### config.mk
export PLATFORM = asap7
export DESIGN_NAME = id_ex_stage_flat
export DESIGN_NICKNAME = d
export VERILOG_FILES = /design/src/rtl/id_ex_stage_pkg.sv /design/src/rtl/id_ex_stage_if.sv /design/src/rtl/id_ex_stage_forward_unit.sv /design/src/rtl/id_ex_stage.sv /design/src/flat_wrapper.sv
export SDC_FILE = /design/constraint.sdc
export NUM_CORES = 1
export LEC_CHECK = 0
export BUFFER_PORTS_ARGS = -buffer_cell BUFx2_ASAP7_75t_R
export CAP_MARGIN = 10
export CELL_PAD_IN_SITES_DETAIL_PLACEMENT = 2
export CELL_PAD_IN_SITES_GLOBAL_PLACEMENT = 2
export CORE_ASPECT_RATIO = 0.9
export CORE_MARGIN = 1
export CORE_UTILIZATION = 26
export CORNER = WC
export CTS_CLUSTER_DIAMETER = 10
export DETAILED_ROUTE_END_ITERATION = 8
export PLACE_DENSITY_LB_ADDON = 0.1
export SYNTH_ARGS = -nofsm -noshare
export SYNTH_HDL_FRONTEND = slang
export SYNTH_HIERARCHICAL = 1
export SYNTH_MINIMUM_KEEP_SIZE = 0
export SYNTH_SLANG_ARGS = --single-unit
### constraint.sdc
# times in ps, capacitances in fF
create_clock -name clk -period 490 [get_ports clk]
set_input_delay 98 -clock clk [delete_from_list [all_inputs] [get_ports clk]]
set_output_delay 98 -clock clk [all_outputs]
set_load 3 [all_outputs]
### src/rtl/id_ex_stage_pkg.sv
// id_ex_stage_pkg: shared scalar typedefs, ALU op codes and forwarding-select enum.
//   Imported by id_ex_stage_if, id_ex_stage_forward_unit and id_ex_stage.
package id_ex_stage_pkg;
   typedef logic [31:0] u32;
   typedef logic [4:0]  u5;
   typedef logic [2:0]  u3;
   typedef logic        u1;
   localparam u3 ALU_AND  = 3'd0;
   localparam u3 ALU_OR   = 3'd1;
   localparam u3 ALU_ADD  = 3'd2;
   localparam u3 ALU_ROR  = 3'd3;
   localparam u3 ALU_RAND = 3'd4;
   localparam u3 ALU_SUB  = 3'd6;
   localparam u3 ALU_SLT  = 3'd7;
   typedef enum logic [1:0] {FWD_REG, FWD_MEM, FWD_WB} fwd_sel_t;
endpackage

### src/rtl/id_ex_stage_if.sv
// id_ex_stage_if: bundle between decode, the ID/EX stage, later pipeline stages and the ALU.
//   master : decode/pipeline side -- drives decode fields, flush/ex_stall, MEM/WB writeback info
//   slave  : the ID/EX stage -- drives d_ready, ALU operands and EX control
interface id_ex_stage_if #(
   parameter int XLEN = 32,
   parameter int REGW = 5
);
   import id_ex_stage_pkg::*;
   logic            d_valid, d_ready;
   logic [REGW-1:0] d_rs, d_rt, d_wreg;
   logic [XLEN-1:0] d_rd1, d_rd2, d_imm;
   logic            d_alusrc, d_regwrite, d_memtoreg;
   u3               d_alucont;
   logic            flush, ex_stall;
   logic            m_regwrite, w_regwrite;
   logic [REGW-1:0] m_wreg, w_wreg;
   logic [XLEN-1:0] m_result, w_result;
   logic [XLEN-1:0] A, B, e_storedata;
   u3               ALUcont;
   logic            e_valid, e_regwrite, e_memtoreg;
   logic [REGW-1:0] e_wreg;
   modport master (
      output d_valid, d_rs, d_rt, d_wreg, d_rd1, d_rd2, d_imm, d_alusrc, d_regwrite, d_memtoreg, d_alucont,
      output flush, ex_stall, m_regwrite, m_wreg, m_result, w_regwrite, w_wreg, w_result,
      input  d_ready, A, B, ALUcont, e_valid, e_regwrite, e_memtoreg, e_wreg, e_storedata
   );
   modport slave (
      input  d_valid, d_rs, d_rt, d_wreg, d_rd1, d_rd2, d_imm, d_alusrc, d_regwrite, d_memtoreg, d_alucont,
      input  flush, ex_stall, m_regwrite, m_wreg, m_result, w_regwrite, w_wreg, w_result,
      output d_ready, A, B, ALUcont, e_valid, e_regwrite, e_memtoreg, e_wreg, e_storedata
   );
endinterface

### src/rtl/id_ex_stage_forward_unit.sv
// id_ex_stage_forward_unit: picks the operand source for one source register.
//   idx                  : source register index held in EX
//   m_regwrite, m_wreg   : EX/MEM writeback info
//   w_regwrite, w_wreg   : MEM/WB writeback info
//   sel                  : FWD_REG / FWD_MEM / FWD_WB (MEM wins over WB, register 0 never forwarded)
module id_ex_stage_forward_unit
   import id_ex_stage_pkg::*;
#(
   parameter int REGW = 5
) (
   input  logic [REGW-1:0] idx,
   input  logic            m_regwrite,
   input  logic [REGW-1:0] m_wreg,
   input  logic            w_regwrite,
   input  logic [REGW-1:0] w_wreg,
   output fwd_sel_t        sel
);
   always_comb
      sel = (idx == '0)                       ? FWD_REG :
            (m_regwrite && m_wreg == idx)     ? FWD_MEM :
            (w_regwrite && w_wreg == idx)     ? FWD_WB  : FWD_REG;
endmodule

### src/rtl/id_ex_stage.sv
// id_ex_stage: ID/EX pipeline register feeding the ALU, with load-use bubbles and decode handshake.
//   clk    : rising-edge clock
//   resetn : synchronous active-low reset
//   bus    : id_ex_stage_if.slave -- decode fields/d_ready, flush, ex_stall, MEM/WB writeback info,
//            ALU operands A/B/ALUcont and EX control e_valid/e_regwrite/e_memtoreg/e_wreg/e_storedata
//   Macro ALU_FWD_EN: defined -> operands forwarded from MEM/WB; undefined -> no operand muxing and
//            dependents wait in decode until the producer reaches WB (write-through regfile).
module id_ex_stage
   import id_ex_stage_pkg::*;
#(
   parameter int XLEN = 32,
   parameter int REGW = 5
) (
   input  logic         clk,
   input  logic         resetn,
   id_ex_stage_if.slave bus
);
   logic [XLEN-1:0] rd1_q, rd2_q, imm_q, fwd_a, fwd_b;
   logic [REGW-1:0] wreg_q;
   logic            valid_q, regwrite_q, memtoreg_q, alusrc_q;
   u3               alucont_q;
   logic            load_use, hazard, load;
   // Rule is conservative: rt is compared even when it is not consumed.
   assign load_use = valid_q && memtoreg_q && wreg_q != '0 && bus.d_valid &&
                     (wreg_q == bus.d_rs || wreg_q == bus.d_rt);
`ifdef ALU_FWD_EN
   logic [REGW-1:0] rs_q, rt_q;
   fwd_sel_t        sel_a, sel_b;
   always_ff @(posedge clk)
      if (!resetn) begin
         rs_q <= '0;
         rt_q <= '0;
      end else if (load) begin
         rs_q <= bus.d_rs;
         rt_q <= bus.d_rt;
      end
   id_ex_stage_forward_unit #(.REGW(REGW)) u_fwd_a (
      .idx(rs_q), .m_regwrite(bus.m_regwrite), .m_wreg(bus.m_wreg),
      .w_regwrite(bus.w_regwrite), .w_wreg(bus.w_wreg), .sel(sel_a)
   );
   id_ex_stage_forward_unit #(.REGW(REGW)) u_fwd_b (
      .idx(rt_q), .m_regwrite(bus.m_regwrite), .m_wreg(bus.m_wreg),
      .w_regwrite(bus.w_regwrite), .w_wreg(bus.w_wreg), .sel(sel_b)
   );
   assign hazard = load_use;
   assign fwd_a  = sel_a == FWD_MEM ? bus.m_result : sel_a == FWD_WB ? bus.w_result : rd1_q;
   assign fwd_b  = sel_b == FWD_MEM ? bus.m_result : sel_b == FWD_WB ? bus.w_result : rd2_q;
`else
   // Without forwarding any in-flight writer of a source in EX or MEM blocks decode; once it is in
   // WB the write-through register file already returns the new value.
   assign hazard = load_use || (bus.d_valid && (
                      (valid_q && regwrite_q && wreg_q != '0 && (wreg_q == bus.d_rs || wreg_q == bus.d_rt)) ||
                      (bus.m_regwrite && bus.m_wreg != '0 && (bus.m_wreg == bus.d_rs || bus.m_wreg == bus.d_rt))));
   assign fwd_a  = rd1_q;
   assign fwd_b  = rd2_q;
`endif
   assign load = bus.d_valid && !hazard && !bus.flush && !bus.ex_stall;
   // Flush clears only valid; a bubble also clears the writeback controls.
   always_ff @(posedge clk)
      if (!resetn) begin
         valid_q    <= 1'b0;
         regwrite_q <= 1'b0;
         memtoreg_q <= 1'b0;
         alusrc_q   <= 1'b0;
         alucont_q  <= '0;
         wreg_q     <= '0;
         rd1_q      <= '0;
         rd2_q      <= '0;
         imm_q      <= '0;
      end else if (!bus.ex_stall) begin
         valid_q    <= load;
         regwrite_q <= load ? bus.d_regwrite : bus.flush ? regwrite_q : 1'b0;
         memtoreg_q <= load ? bus.d_memtoreg : bus.flush ? memtoreg_q : 1'b0;
         if (load) begin
            alusrc_q  <= bus.d_alusrc;
            alucont_q <= bus.d_alucont;
            wreg_q    <= bus.d_wreg;
            rd1_q     <= bus.d_rd1;
            rd2_q     <= bus.d_rd2;
            imm_q     <= bus.d_imm;
         end
      end
   assign bus.d_ready     = !bus.ex_stall && !hazard;
   assign bus.A           = fwd_a;
   assign bus.B           = alusrc_q ? imm_q : fwd_b;
   assign bus.e_storedata = fwd_b;
   assign bus.ALUcont     = alucont_q;
   assign bus.e_valid     = valid_q;
   assign bus.e_regwrite  = valid_q && regwrite_q;
   assign bus.e_memtoreg  = valid_q && memtoreg_q;
   assign bus.e_wreg      = wreg_q;
endmodule

### src/flat_wrapper.sv
// flat-port wrapper written by rule: the top's interface ports become plain ports
module id_ex_stage_flat import id_ex_stage_pkg::*;
#(
   parameter int XLEN = 32,
   parameter int REGW = 5
)
  (clk, resetn, bus_d_valid, bus_d_rs, bus_d_rt, bus_d_wreg, bus_d_rd1, bus_d_rd2, bus_d_imm, bus_d_alusrc, bus_d_regwrite, bus_d_memtoreg, bus_d_alucont, bus_flush, bus_ex_stall, bus_m_regwrite, bus_m_wreg, bus_m_result, bus_w_regwrite, bus_w_wreg, bus_w_result, bus_d_ready, bus_A, bus_B, bus_ALUcont, bus_e_valid, bus_e_regwrite, bus_e_memtoreg, bus_e_wreg, bus_e_storedata);
  id_ex_stage_if #(.XLEN(XLEN), .REGW(REGW)) bus_i ();
  input  logic clk;
  input  logic resetn;
  input wire logic [$bits(bus_i.d_valid)-1:0] bus_d_valid;
  input wire logic [$bits(bus_i.d_rs)-1:0] bus_d_rs;
  input wire logic [$bits(bus_i.d_rt)-1:0] bus_d_rt;
  input wire logic [$bits(bus_i.d_wreg)-1:0] bus_d_wreg;
  input wire logic [$bits(bus_i.d_rd1)-1:0] bus_d_rd1;
  input wire logic [$bits(bus_i.d_rd2)-1:0] bus_d_rd2;
  input wire logic [$bits(bus_i.d_imm)-1:0] bus_d_imm;
  input wire logic [$bits(bus_i.d_alusrc)-1:0] bus_d_alusrc;
  input wire logic [$bits(bus_i.d_regwrite)-1:0] bus_d_regwrite;
  input wire logic [$bits(bus_i.d_memtoreg)-1:0] bus_d_memtoreg;
  input wire logic [$bits(bus_i.d_alucont)-1:0] bus_d_alucont;
  input wire logic [$bits(bus_i.flush)-1:0] bus_flush;
  input wire logic [$bits(bus_i.ex_stall)-1:0] bus_ex_stall;
  input wire logic [$bits(bus_i.m_regwrite)-1:0] bus_m_regwrite;
  input wire logic [$bits(bus_i.m_wreg)-1:0] bus_m_wreg;
  input wire logic [$bits(bus_i.m_result)-1:0] bus_m_result;
  input wire logic [$bits(bus_i.w_regwrite)-1:0] bus_w_regwrite;
  input wire logic [$bits(bus_i.w_wreg)-1:0] bus_w_wreg;
  input wire logic [$bits(bus_i.w_result)-1:0] bus_w_result;
  output wire logic [$bits(bus_i.d_ready)-1:0] bus_d_ready;
  output wire logic [$bits(bus_i.A)-1:0] bus_A;
  output wire logic [$bits(bus_i.B)-1:0] bus_B;
  output wire logic [$bits(bus_i.ALUcont)-1:0] bus_ALUcont;
  output wire logic [$bits(bus_i.e_valid)-1:0] bus_e_valid;
  output wire logic [$bits(bus_i.e_regwrite)-1:0] bus_e_regwrite;
  output wire logic [$bits(bus_i.e_memtoreg)-1:0] bus_e_memtoreg;
  output wire logic [$bits(bus_i.e_wreg)-1:0] bus_e_wreg;
  output wire logic [$bits(bus_i.e_storedata)-1:0] bus_e_storedata;
  assign bus_i.d_valid = bus_d_valid;
  assign bus_i.d_rs = bus_d_rs;
  assign bus_i.d_rt = bus_d_rt;
  assign bus_i.d_wreg = bus_d_wreg;
  assign bus_i.d_rd1 = bus_d_rd1;
  assign bus_i.d_rd2 = bus_d_rd2;
  assign bus_i.d_imm = bus_d_imm;
  assign bus_i.d_alusrc = bus_d_alusrc;
  assign bus_i.d_regwrite = bus_d_regwrite;
  assign bus_i.d_memtoreg = bus_d_memtoreg;
  assign bus_i.d_alucont = bus_d_alucont;
  assign bus_i.flush = bus_flush;
  assign bus_i.ex_stall = bus_ex_stall;
  assign bus_i.m_regwrite = bus_m_regwrite;
  assign bus_i.m_wreg = bus_m_wreg;
  assign bus_i.m_result = bus_m_result;
  assign bus_i.w_regwrite = bus_w_regwrite;
  assign bus_i.w_wreg = bus_w_wreg;
  assign bus_i.w_result = bus_w_result;
  assign bus_d_ready = bus_i.d_ready;
  assign bus_A = bus_i.A;
  assign bus_B = bus_i.B;
  assign bus_ALUcont = bus_i.ALUcont;
  assign bus_e_valid = bus_i.e_valid;
  assign bus_e_regwrite = bus_i.e_regwrite;
  assign bus_e_memtoreg = bus_i.e_memtoreg;
  assign bus_e_wreg = bus_i.e_wreg;
  assign bus_e_storedata = bus_i.e_storedata;
  id_ex_stage #(.XLEN(XLEN), .REGW(REGW)) u_core (.clk(clk), .resetn(resetn), .bus(bus_i));
endmodule
Word level (Yosys, flattened, before mapping)
Cells that the tools add are included.
W data, S select, Z words.
- bits in registers: 108
- input port bits: 198
- output and inout port bits: 108
- equality and inequality tests: 5
- multiplexer cells: 4
- bitwise operators: 1
- reduce and logical (&&, ||, !) cells: 25
- operators by type and width (operator ; number):
    $mux W32 ; 1
    $eq A5 B5 Y1 ; 4
    $logic_and A1 B1 Y1 ; 14
    $reduce_bool A5 Y1 ; 2
    $logic_or A1 B1 Y1 ; 4
    $reduce_and A2 Y1 ; 2
    $logic_not A1 Y1 ; 3
    $mux W1 ; 3
    $ne A2 B1 Y1 const B ; 1
    $not A1 Y1 ; 1

Longest topological paths before layout
Gate-level depths: netlist of run 1.
- depth after elaboration: 12
- gate-level depth with buffers: 9
- mapped depth without buffers: 5

Least setup slack after synthesis of run 1
No wires, ideal clock.
- path type: register to output
- start: reg u_core.wreg_q[1] (netlist: u_core/bus.e_wreg[1])
- end: out bus_d_ready
- data arrival time: 410.4 ps
- required time: 392.0 ps
- slack: -18.4 ps
- stages on the path, launching flop included: 7
- buffers on the path: 1
- cells stage by stage: DFFHQNx1 XNOR2x2 OR5x1 AOI21x1 BUFx2 OA21x2 NOR2x1
- word-level cells in the longest chain between the ends: 8
- elaborated cells between the ends (all ways): 14
- those cells by class: eq/ne: 2; reduce/logical: 12
- RTL lines (element ; line ; RTL):
    start, declared ; id_ex_stage.sv:19 ; logic [REGW-1:0] wreg_q;
    start signal, assigned ; id_ex_stage.sv:77 ; wreg_q <= bus.d_wreg;
    $eq A5 B5 Y1 or $reduce_bool A5 Y1 (tied branches) ; id_ex_stage.sv:25, id_ex_stage.sv:52, id_ex_stage.sv:24 ;
    $logic_or A1 B1 Y1 or $logic_and A1 B1 Y1 (tied branches) ; id_ex_stage.sv:25, id_ex_stage.sv:52 ;
    $logic_and A1 B1 Y1 ; id_ex_stage.sv:52 ; (valid_q && regwrite_q && wreg_q != '0 && (wreg_q == bus.d_rs || wreg_q == bus.d_rt)) ||
    $logic_or A1 B1 Y1 ; id_ex_stage.sv:52 ;
    $logic_and A1 B1 Y1 ; id_ex_stage.sv:51 ; assign hazard = load_use || (bus.d_valid && (
    $logic_or A1 B1 Y1 (*) ; id_ex_stage.sv:51 ;
    $logic_not A1 Y1 (*) ; id_ex_stage.sv:83 ; assign bus.d_ready = !bus.ex_stall && !hazard;
    $logic_and A1 B1 Y1 (*) ; id_ex_stage.sv:83 ;
    end, declared ; flat_wrapper.sv:30 ; output wire logic [$bits(bus_i.d_ready)-1:0] bus_d_ready;
Mark *: on every way between the ends. The rest lies on a longest branch, timed or not.

Worst setup path in the final report of run 1
- start: reg u_core.wreg_q[4] (netlist: u_core/bus.e_wreg[4])
- end: out bus_d_ready
The elaborated chain is that of the path after synthesis.

==> summary.txt, run 1 <==
Run status
  • Status: finished with violations
  • Violated checks: setup timing

Yosys
  • Synth Register Bits: 108
  • Syn_area_per_cell: 0.121 µm²
  • Post-synth top area share: 37.0%
  • Leading area contributor after synthesis: DFFHQNx1
  • Largest cells by area after synthesis: DFFHQNx1 37%, OA211x2 14%, OR4x1 13%
  • Yosys cell types: 22
  • Post-Synthesis Cells: 704
  • Yosys warns: 33
  • Mapped Area: 85.1 µm²
  • Sequential fraction of the synthesis area: 37.0%
  • Syn nets: 902

Floorplanning
  • Initial Utilization: 26.3%
  • Die height: 19.2 µm
  • Placeable Area: 323 µm²
  • Die Area: 404 µm²
  • FP Rows: 63
  • Number of I/O pins: 306
  • Die W: 21.1 µm

Critical path
  • Critical Path RT: 392 ps
  • Critical Path End Type: primary output
  • Crit path DAT: 465 ps
  • Largest stage delay, worst path: 110 ps
  • R2r setup slk: -47 ps
  • CP Class: register to primary output
  • Cell breakdown of the critical path: XNOR2x2 -> OR5x1 -> AOI21x1 -> OA21x2 -> NOR2x2 -> BUFx6f
  • CP max FO: 4
  • CP max stage cell: DFFHQNx1
  • Setup crit start kind: register

Final layout
  • Layout Utilization: 32.0%
  • FILL cells: 1,838
  • Commonest non-fill, non-tap cell in the layout: BUFx2
  • # diodes: 0
  • Multi-input gate area: 35.7 µm²
  • Layout cell share with drive strength beyond 1: 57.5%
  • Syn-to-layout area delta: 21.7%
  • FF+latch area: 31.5 µm²
  • Post-route cell area: 104 µm²
  • Net count reported at finish: 1,024
  • Fin cells: 956
  • Commonest cells after routing, fill and taps aside: 224 x BUFx2, 109 x INVx1, 107 x DFFHQNx1, 105 x OA211x2, 105 x OR4x1

Clock tree
  • Max clock buf depth: 2
  • CTS tree: done
  • CTS clk-pin slew, worst paths: 48 ps
  • Root buf cell: BUFx4
  • TritonCTS buffer count: 9
  • Clock Latency Late Sink: 100 ps
  • Clock sinks: 108
  • Htree depth: 3

Route
  • Vias post-DR: 6,684
  • Starting DRT DRC Count: 140
  • Final wirelength: 2.69 mm
  • Pre-antenna DRT Iters: 4
  • Vias/cell: 6.99
  • DRC Markers: 0
  • Routed WL per cell: 2.81 µm
  • Post-route ant nets: 0

Hold path
  • HP Class: input pin to register

Power and ir drop
  • Worst IR Drop VDD: 0.00126 V
  • Pwr per Cell Area: 4450 mW/mm²
  • Leak: 1540 nW

Global route
  • Overflow after GRT: 0
  • Largest net degree at the start of global routing: 48
  • First-pass GRT wire length: 3.81 mm
  • Vias in the first global route: 6,845
  • All-layer global routing usage: 7.61%

Placement
  • GPL Wtd Cong: 0.555
  • I/O Buffers: 235
  • Cell Area, Placed: 94.3 µm²
  • Hpwl dp: 1.81 mm
  • Worst slack, placed: -22.1 ps
  • Placed Cells: 916

STA
  • Fmax: 1780 MHz
  • Unrepaired setup endpoints after global routing: yes
  • Clk_skew: 7.14 ps
  • Max_slew headroom: 44.3%
  • Min Tclk post-route: 563 ps
  • Slew @ Worst Pin: 178 ps
  • Setup ws final: -72.5 ps
  • Final setup viols: 123
  • Fin. Hold Viols: 0
  • Count of pins over their slew limit: 0
  • Final worst path period share: 115%

Flow run
  • Max_cap viols: 0
-- critical path: cells and delay by family (launching register included) --
kind / cells / cell delay (ps)
xor gates and xnor gates: 1 / 65
and+or+nand+nor: 2 / 93
buffers and inverters: 1 / 29
DFF: 1 / 110
AOI/OAI and AO/OA: 2 / 68
-- synthesized netlist by cell type --
master,number
NAND2x1,34
BUFx2,118
OR5x1,3
OR3x1,1
NOR3x2,1
BUFx4f,1
DFFHQNx1,108
OA21x2,35
XNOR2x2,20
AO32x1,2
BUFx6f,14
AND5x1,2
OR4x1,105
BUFx3,38
NOR2x1,3
AND2x2,1
OA211x2,105
AOI21x1,1
INVx1,109
AND4x1,1
AO221x1,1
OAI21x1,1
-- kinds of logic after synthesis --
| group | Yosys count | share of synthesized area, % |
|---|---|---|
| DFF | 108 | 37.0 |
| AOI/OAI and AO/OA | 145 | 19.3 |
| and+or+nand+nor | 151 | 17.8 |
| xor gates and xnor gates | 20 | 3.77 |
| buffers and inverters | 280 | 22.2 |
-- area by class of cell --
cell class / instances / share of cell area, %
Clock buffer: 12 / 1.49
Clock inverter: 3 / 0.211
Inverter: 109 / 4.60
Multi-Input combinational cell: 316 / 34.5
Sequential cell: 108 / 30.4
Tap cell: 126 / 3.55
Timing Repair Buffer: 282 / 25.2
-- state kept, by name (all words and copies together) (netlist names) --
name,flops
u_core/alusrc_q,1
u_core/bus.A,32
u_core/bus.ALUcont,3
u_core/bus.e_storedata,32
u_core/bus.e_valid,1
u_core/bus.e_wreg,5
u_core/imm_q,32
u_core/memtoreg_q,1
u_core/regwrite_q,1
-- worst paths after layout --
kind              cells after the start                  from           endpoint
setup / recovery                      6  u_core/bus.e_wreg[4]        bus_d_ready
hold / removal                        2        bus_d_memtoreg  u_core/memtoreg_q
setup reg to reg                     10  u_core/bus.e_wreg[4]   u_core/imm_q[20]
hold reg to reg                       2     u_core/memtoreg_q  u_core/memtoreg_q
-- power by group --
group / internal, mW / leakage [nW] / switching (mW)
Sequential: 0.219 / 288 / 0.00560
Combinational: 0.0631 / 1220 / 0.0532
Clock: 0.0486 / 30.8 / 0.0696
-- routing by layer --
metal,GRT usage (%),routed length [µm]
M5,2.67,130
M3,14.8,1250
M7,0,0
M6,0,0
M4,4.30,266
M2,15.6,1040
-- metrics by stage --
step                hold WS [ps]  setup TNS, ps  power [mW]
floorplan                    130          -70.9       0.313
global placement             109          -1707       0.336
detailed placement           111          -1690       0.337
CTS                         22.1          -2410       0.455
global route                16.8          -6909       0.476
finish                      30.2          -4235       0.460
-- timing repair --
action	in CTS	in global routing
setup buffers	7	9
hold buffers	0	0
cloned	3	8
endpoints found under the setup margin	115	141
gates resized for setup	29	92
pin swaps	4	11
No activity file was read; power rests on OpenSTA's default activity.
==> run 2: changes to the inputs <==
MAX_ROUTING_LAYER = M5   (was unset)
==> summary.txt, run 2 (same netlist as run 1, synthesis figures left out) <==
Run status
  • Status: finished with violations
  • Violated checks: setup timing

Power and ir drop
  • Power Total: 0.500 mW
  • Worst IR Drop VDD: 0.00176 V
  • Pwr per Cell Area: 4820 mW/mm²
  • Leak: 1520 nW

Floorplanning
  • Die height: 19.2 µm
  • Die Area: 404 µm²
  • Placeable Area: 323 µm²
  • FP Rows: 63
  • Number of I/O pins: 306
  • Die W: 21.1 µm
  • Initial Utilization: 26.3%

Clock tree
  • Root buf cell: BUFx4
  • Max clock buf depth: 2
  • CTS clk-pin slew, worst paths: 48 ps
  • Htree depth: 3
  • Clock sinks: 108
  • TritonCTS buffer count: 9
  • Clock Latency Late Sink: 101 ps
  • CTS tree: done

STA
  • Unrepaired setup endpoints after global routing: yes
  • Count of pins over their slew limit: 0
  • Final setup viols: 126
  • Clk_skew: 6.54 ps
  • Min Hold Slack: 27.6 ps
  • Setup ws final: -63.1 ps
  • Fmax: 1810 MHz
  • Final worst path period share: 113%
  • Min Tclk post-route: 553 ps
  • Max_slew headroom: 43.9%
  • Fin. Hold Viols: 0
  • Slew @ Worst Pin: 179 ps

Route
  • Routed WL per cell: 2.79 µm
  • DRC Markers: 0
  • Final wirelength: 2.65 mm
  • Starting DRT DRC Count: 131
  • Pre-antenna DRT Iters: 4
  • Vias post-DR: 6,603
  • Post-route ant nets: 0
  • Vias/cell: 6.94

Critical path
  • CP max FO: 3
  • Critical Path End Type: primary output
  • Cell breakdown of the critical path: XNOR2x2 -> OR5x1 -> AOI21x1 -> OA21x2 -> NOR2x2 -> BUFx6f
  • CP Class: register to primary output
  • Critical Path RT: 392 ps
  • WP buf/inv: 1
  • Setup crit start kind: register
  • Critical path depth: 6
  • Crit path DAT: 455 ps
  • Family with the most delay on the worst path: flip-flops
  • CP max stage cell: DFFHQNx1
  • Worst-case reg-to-reg path depth: 11
  • Largest stage delay, worst path: 104 ps

Global route
  • First-pass GRT wire length: 3.76 mm
  • Largest net degree at the start of global routing: 48
  • All-layer global routing usage: 9.77%
  • Overflow after GRT: 0
  • Vias in the first global route: 6,701

Flow run
  • Max_cap viols: 0

Final layout
  • Layout cell share with drive strength beyond 1: 57.3%
  • Commonest non-fill, non-tap cell in the layout: BUFx2
  • Syn-to-layout area delta: 21.9%
  • FILL cells: 1,803
  • Fin cells: 951
  • Commonest cells after routing, fill and taps aside: 208 x BUFx2, 109 x INVx1, 107 x DFFHQNx1, 105 x OA211x2, 105 x OR4x1
  • # diodes: 0
  • Net count reported at finish: 1,018

Hold path
  • HP Class: input pin to register
  • Hold Path Cell Cnt: 2

Placement
  • GPL Wtd Cong: 0.603
  • Hpwl dp: 1.79 mm
  • I/O Buffers: 235
  • Placed Cells: 916
run 2: cell types whose count changed in the layout (fill, tap and decap cells not counted), sizes merged:
| cell | change |
|---|---|
| BUF | -3 |
| INV | -2 |
run 2: final timing paths:
kind / start / to / slack (ps)
setup reg to reg: u_core/bus.e_wreg[3] / u_core/imm_q[0] / -42
hold reg to reg: u_core/memtoreg_q / u_core/memtoreg_q / 110
hold / removal: bus_d_memtoreg / u_core/memtoreg_q / 28
setup / recovery: u_core/bus.e_wreg[3] / bus_d_ready / -63
run 2: what timing repair did:
action | CTS | global route
hold buffers | 0 | 0
cloned | 2 | 6
setup buffers | 7 | 5
setup endpoints to repair | 114 | 141
pin swaps | 6 | 11
resized for setup | 30 | 92
run 2: layer usage:
metal	wire (µm)	global-route usage, %	share of wire [%]
M2	1060	15.8	40
M3	1210	14.3	46
M4	244	3.98	9.2
M5	139	2.81	5.2
M6	0	-	0
M7	0	-	0
run 2: cell type report:
cell class              count  area [µm²]  share of cell area, %
clock buffers              15        2.58                   2.49
clock inverters             1       0.117                  0.112
inverters                 109        4.77                   4.60
multi-input cells         316        35.8                   34.5
flip-flops and latches    108        31.5                   30.4
well taps                 126        3.67                   3.54
repair buffers            276        25.3                   24.4
run 2: metrics by stage:
step	area [µm²]	setup TNS, ps	util, %	setup WS [ps]
final	104	-3343	32.1	-63.1
after global routing	104	-5930	32.1	-83.2
after CTS	98.9	-1267	30.6	-72.4
after detailed placement	94.3	-1842	29.2	-23.5
after global placement	94.3	-1699	29.2	-20.1
after floorplan	85.2	-70.9	-	-4.51
run 2: report_power, final:
group / switching, mW / internal (mW) / total (mW)
Clock: 0.0726 / 0.0839 / 0.157
Sequential: 0.00577 / 0.219 / 0.225
Combinational: 0.0532 / 0.0640 / 0.118
==> run 3: changes to the inputs <==
CORE_UTILIZATION = 25   (was 26)
PLACE_DENSITY = 0.81   (was unset)
PLACE_DENSITY_LB_ADDON = unset   (was 0.1)
SYNTH_HIERARCHICAL = unset   (was 1)
SYNTH_MINIMUM_KEEP_SIZE = unset   (was 0)
==> summary.txt, run 3 <==
Clock tree
  • Hold buffers post-CTS: 0
  • Htree depth: 3
  • Clock Latency Late Sink: 100 ps
  • CTS clk-pin slew, worst paths: 49 ps
  • Max clock buf depth: 2
  • CTS tree: done
  • Root buf cell: BUFx4
  • TritonCTS buffer count: 9
  • Clock sinks: 108

Global route
  • Largest net degree at the start of global routing: 52
  • All-layer global routing usage: 9.77%
  • First-pass GRT wire length: 3.89 mm
  • Vias in the first global route: 6,764
  • Overflow after GRT: 0

Final layout
  • Layout cell share with drive strength beyond 1: 59.9%
  • Net count reported at finish: 1,036
  • Commonest cells after routing, fill and taps aside: 218 x BUFx2, 109 x INVx1, 107 x DFFHQNx1, 105 x OA211x2, 105 x OR4x1
  • # diodes: 0
  • Post-route cell area: 106 µm²
  • Commonest non-fill, non-tap cell in the layout: BUFx2
  • Syn-to-layout area delta: 25.4%

Yosys
  • Leading area contributor after synthesis: DFFHQNx1
  • Mapped Area: 84.3 µm²
  • Top cells by count, synth: 142 x BUFx2, 109 x INVx1, 108 x DFFHQNx1
  • Synth Register Bits: 108
  • Fraction of registers with async set/reset: 0%
  • Post-Synthesis Cells: 706
  • Yosys cell types: 22
  • Top-count cell post-synth: BUFx2
  • Yosys warns: 1
  • Sequential fraction of the synthesis area: 37.4%
  • Syn_area_per_cell: 0.119 µm²
  • Syn nets: 904
  • Post-synth top area share: 37.4%
  • Largest cells by area after synthesis: DFFHQNx1 37%, OA211x2 15%, OR4x1 13%
  • Ys flop type: DFFHQNx1

Floorplanning
  • Initial Utilization: 25.3%
  • Die W: 21.4 µm
  • Number of I/O pins: 306
  • Placeable Area: 333 µm²
  • Die Area: 415 µm²
  • Die height: 19.4 µm
  • FP Rows: 64

Power and ir drop
  • Sw Pwr: 0.130 mW
  • Leak: 1580 nW
  • Clock power frac: 25.7%
  • Comb power frac: 26.4%
  • Pwr per Cell Area: 4440 mW/mm²
  • Switching part of the total: 27.7%
  • Flop pwr share: 47.9%
  • Worst IR Drop VDD: 0.00168 V
  • Internal: 0.338 mW

STA
  • Min Hold Slack: 48.2 ps
  • Count of pins over their slew limit: 0
  • Fmax: 1790 MHz
  • Unrepaired setup endpoints after global routing: yes
  • Final worst path period share: 114%
  • Clk_skew: 7.41 ps
  • Setup ws final: -69.3 ps
  • Max_slew headroom: 40.7%
  • Fin. Hold Viols: 0
  • Min Tclk post-route: 559 ps
  • Slew @ Worst Pin: 190 ps
  • Final setup viols: 118

Critical path
  • Critical Path RT: 392 ps
  • Setup crit start kind: register
  • CP Class: register to primary output
  • CP max FO: 3
  • Critical Path End Type: primary output
  • Worst-case reg-to-reg path depth: 10
  • Crit path DAT: 461 ps

Route
  • DRC Markers: 0
  • Final wirelength: 2.62 mm
  • Pre-antenna DRT Iters: 5
  • Routed WL per cell: 2.70 µm
  • Starting DRT DRC Count: 161
  • Post-route ant nets: 0
  • Vias/cell: 7.02
  • Vias post-DR: 6,814

Placement
  • I/O Buffers: 235
  • GPL Wtd Cong: 0.601
  • Cell Area, Placed: 96.1 µm²
  • Hpwl dp: 1.82 mm

Hold path
  • Hold Path Cell Cnt: 4
  • HP Class: input pin to register

Flow run
  • Max_cap viols: 0

Run status
  • Status: finished with violations
  • Violated checks: setup timing
run 3: changes by cell type after synthesis:
cell / delta
BUFx6f: -11
BUFx2: +24
OR3x1: -1
AND2x2: +2
OA21x2: -1
BUFx3: -14
OR2x2: +2
BUFx4f: +1
run 3: final timing paths:
| path | slack (ps) | to | from |
|---|---|---|---|
| max | -69 | bus_d_ready | u_core.bus.e_wreg[0] |
| min | 48 | u_core.imm_q[2] | bus_d_imm[2] |
| max reg2reg | -51 | u_core.bus.A[24] | u_core.bus.e_wreg[4] |
| min reg2reg | 106 | u_core.imm_q[2] | u_core.imm_q[2] |
run 3: per-stage QoR:
step / std cells / TNS (ps) / power [mW] / utilization, % / setup WS [ps]
6_report: 971 / -4702 / 0.470 / 31.7 / -69.3
2_1_floorplan: 706 / -53.5 / 0.311 / - / -3.23
3_3_place_gp: 935 / -1548 / 0.337 / 28.8 / -19.7
3_5_place_dp: 935 / -1463 / 0.338 / 28.8 / -18.3
5_1_grt: 971 / -7503 / 0.485 / 31.7 / -91.5
4_1_cts: 967 / -2503 / 0.473 / 31.7 / -81.2
run 3: kinds of logic (layout without fill, tap and decap cells):
kind of cell | after synthesis | in the layout | share of synthesized area, %
AOI/OAI and AO/OA | 144 | 144 | 19.4
DFF | 108 | 108 | 37.4
and+or+nand+nor | 154 | 154 | 18.2
xor gates and xnor gates | 20 | 20 | 3.81
buffers and inverters | 280 | 417 | 21.2
run 3: critical path, stage by stage, from the launching register on:
cell and delay, ps:
DFFHQNx1 104, XNOR2x2 62, OR5x1 79, AOI21x1 27, OA21x2 43, NOR2x2 17, BUFx6f 28
run 3: final cells by class:
class / instances / area (µm²)
clock buffer: 14 / 1.69
timing repair buffer: 292 / 27.1
multi-input combinational: 318 / 36.7
inverter: 109 / 4.77
fill: 1865 / 227
sequential: 108 / 31.5
clock inverter: 2 / 0.175
tap: 128 / 3.73
run 3: timing repair:
action | CTS | global route
cloned | 7 | 1
hold endpoints to repair | 0 | 0
setup buffers | 9 | 5
resized for setup | 136 | 5
pin swaps | 31 | 7
endpoints found under the setup margin | 84 | 141
run 3: metal layers:
metal / vias to the layer above / routed length [µm] / track usage [%]
M2: 3694 / 1020 / 16.0
M1: 2587 / - / -
M3: 401 / 1140 / 13.6
M6: 0 / 0 / -
M4: 132 / 301 / 4.45
M5: 0 / 152 / 2.99
M7: - / 0 / -
run 3: power groups by stage:
stage	clock [mW]	combinational [mW]	sequential, mW
2_1_floorplan	0	0.0790	0.232
3_3_place_gp	0	0.104	0.233
3_5_place_dp	0	0.105	0.233
4_1_cts	0.123	0.124	0.225
5_1_grt	0.130	0.129	0.226
6_report	0.121	0.124	0.225
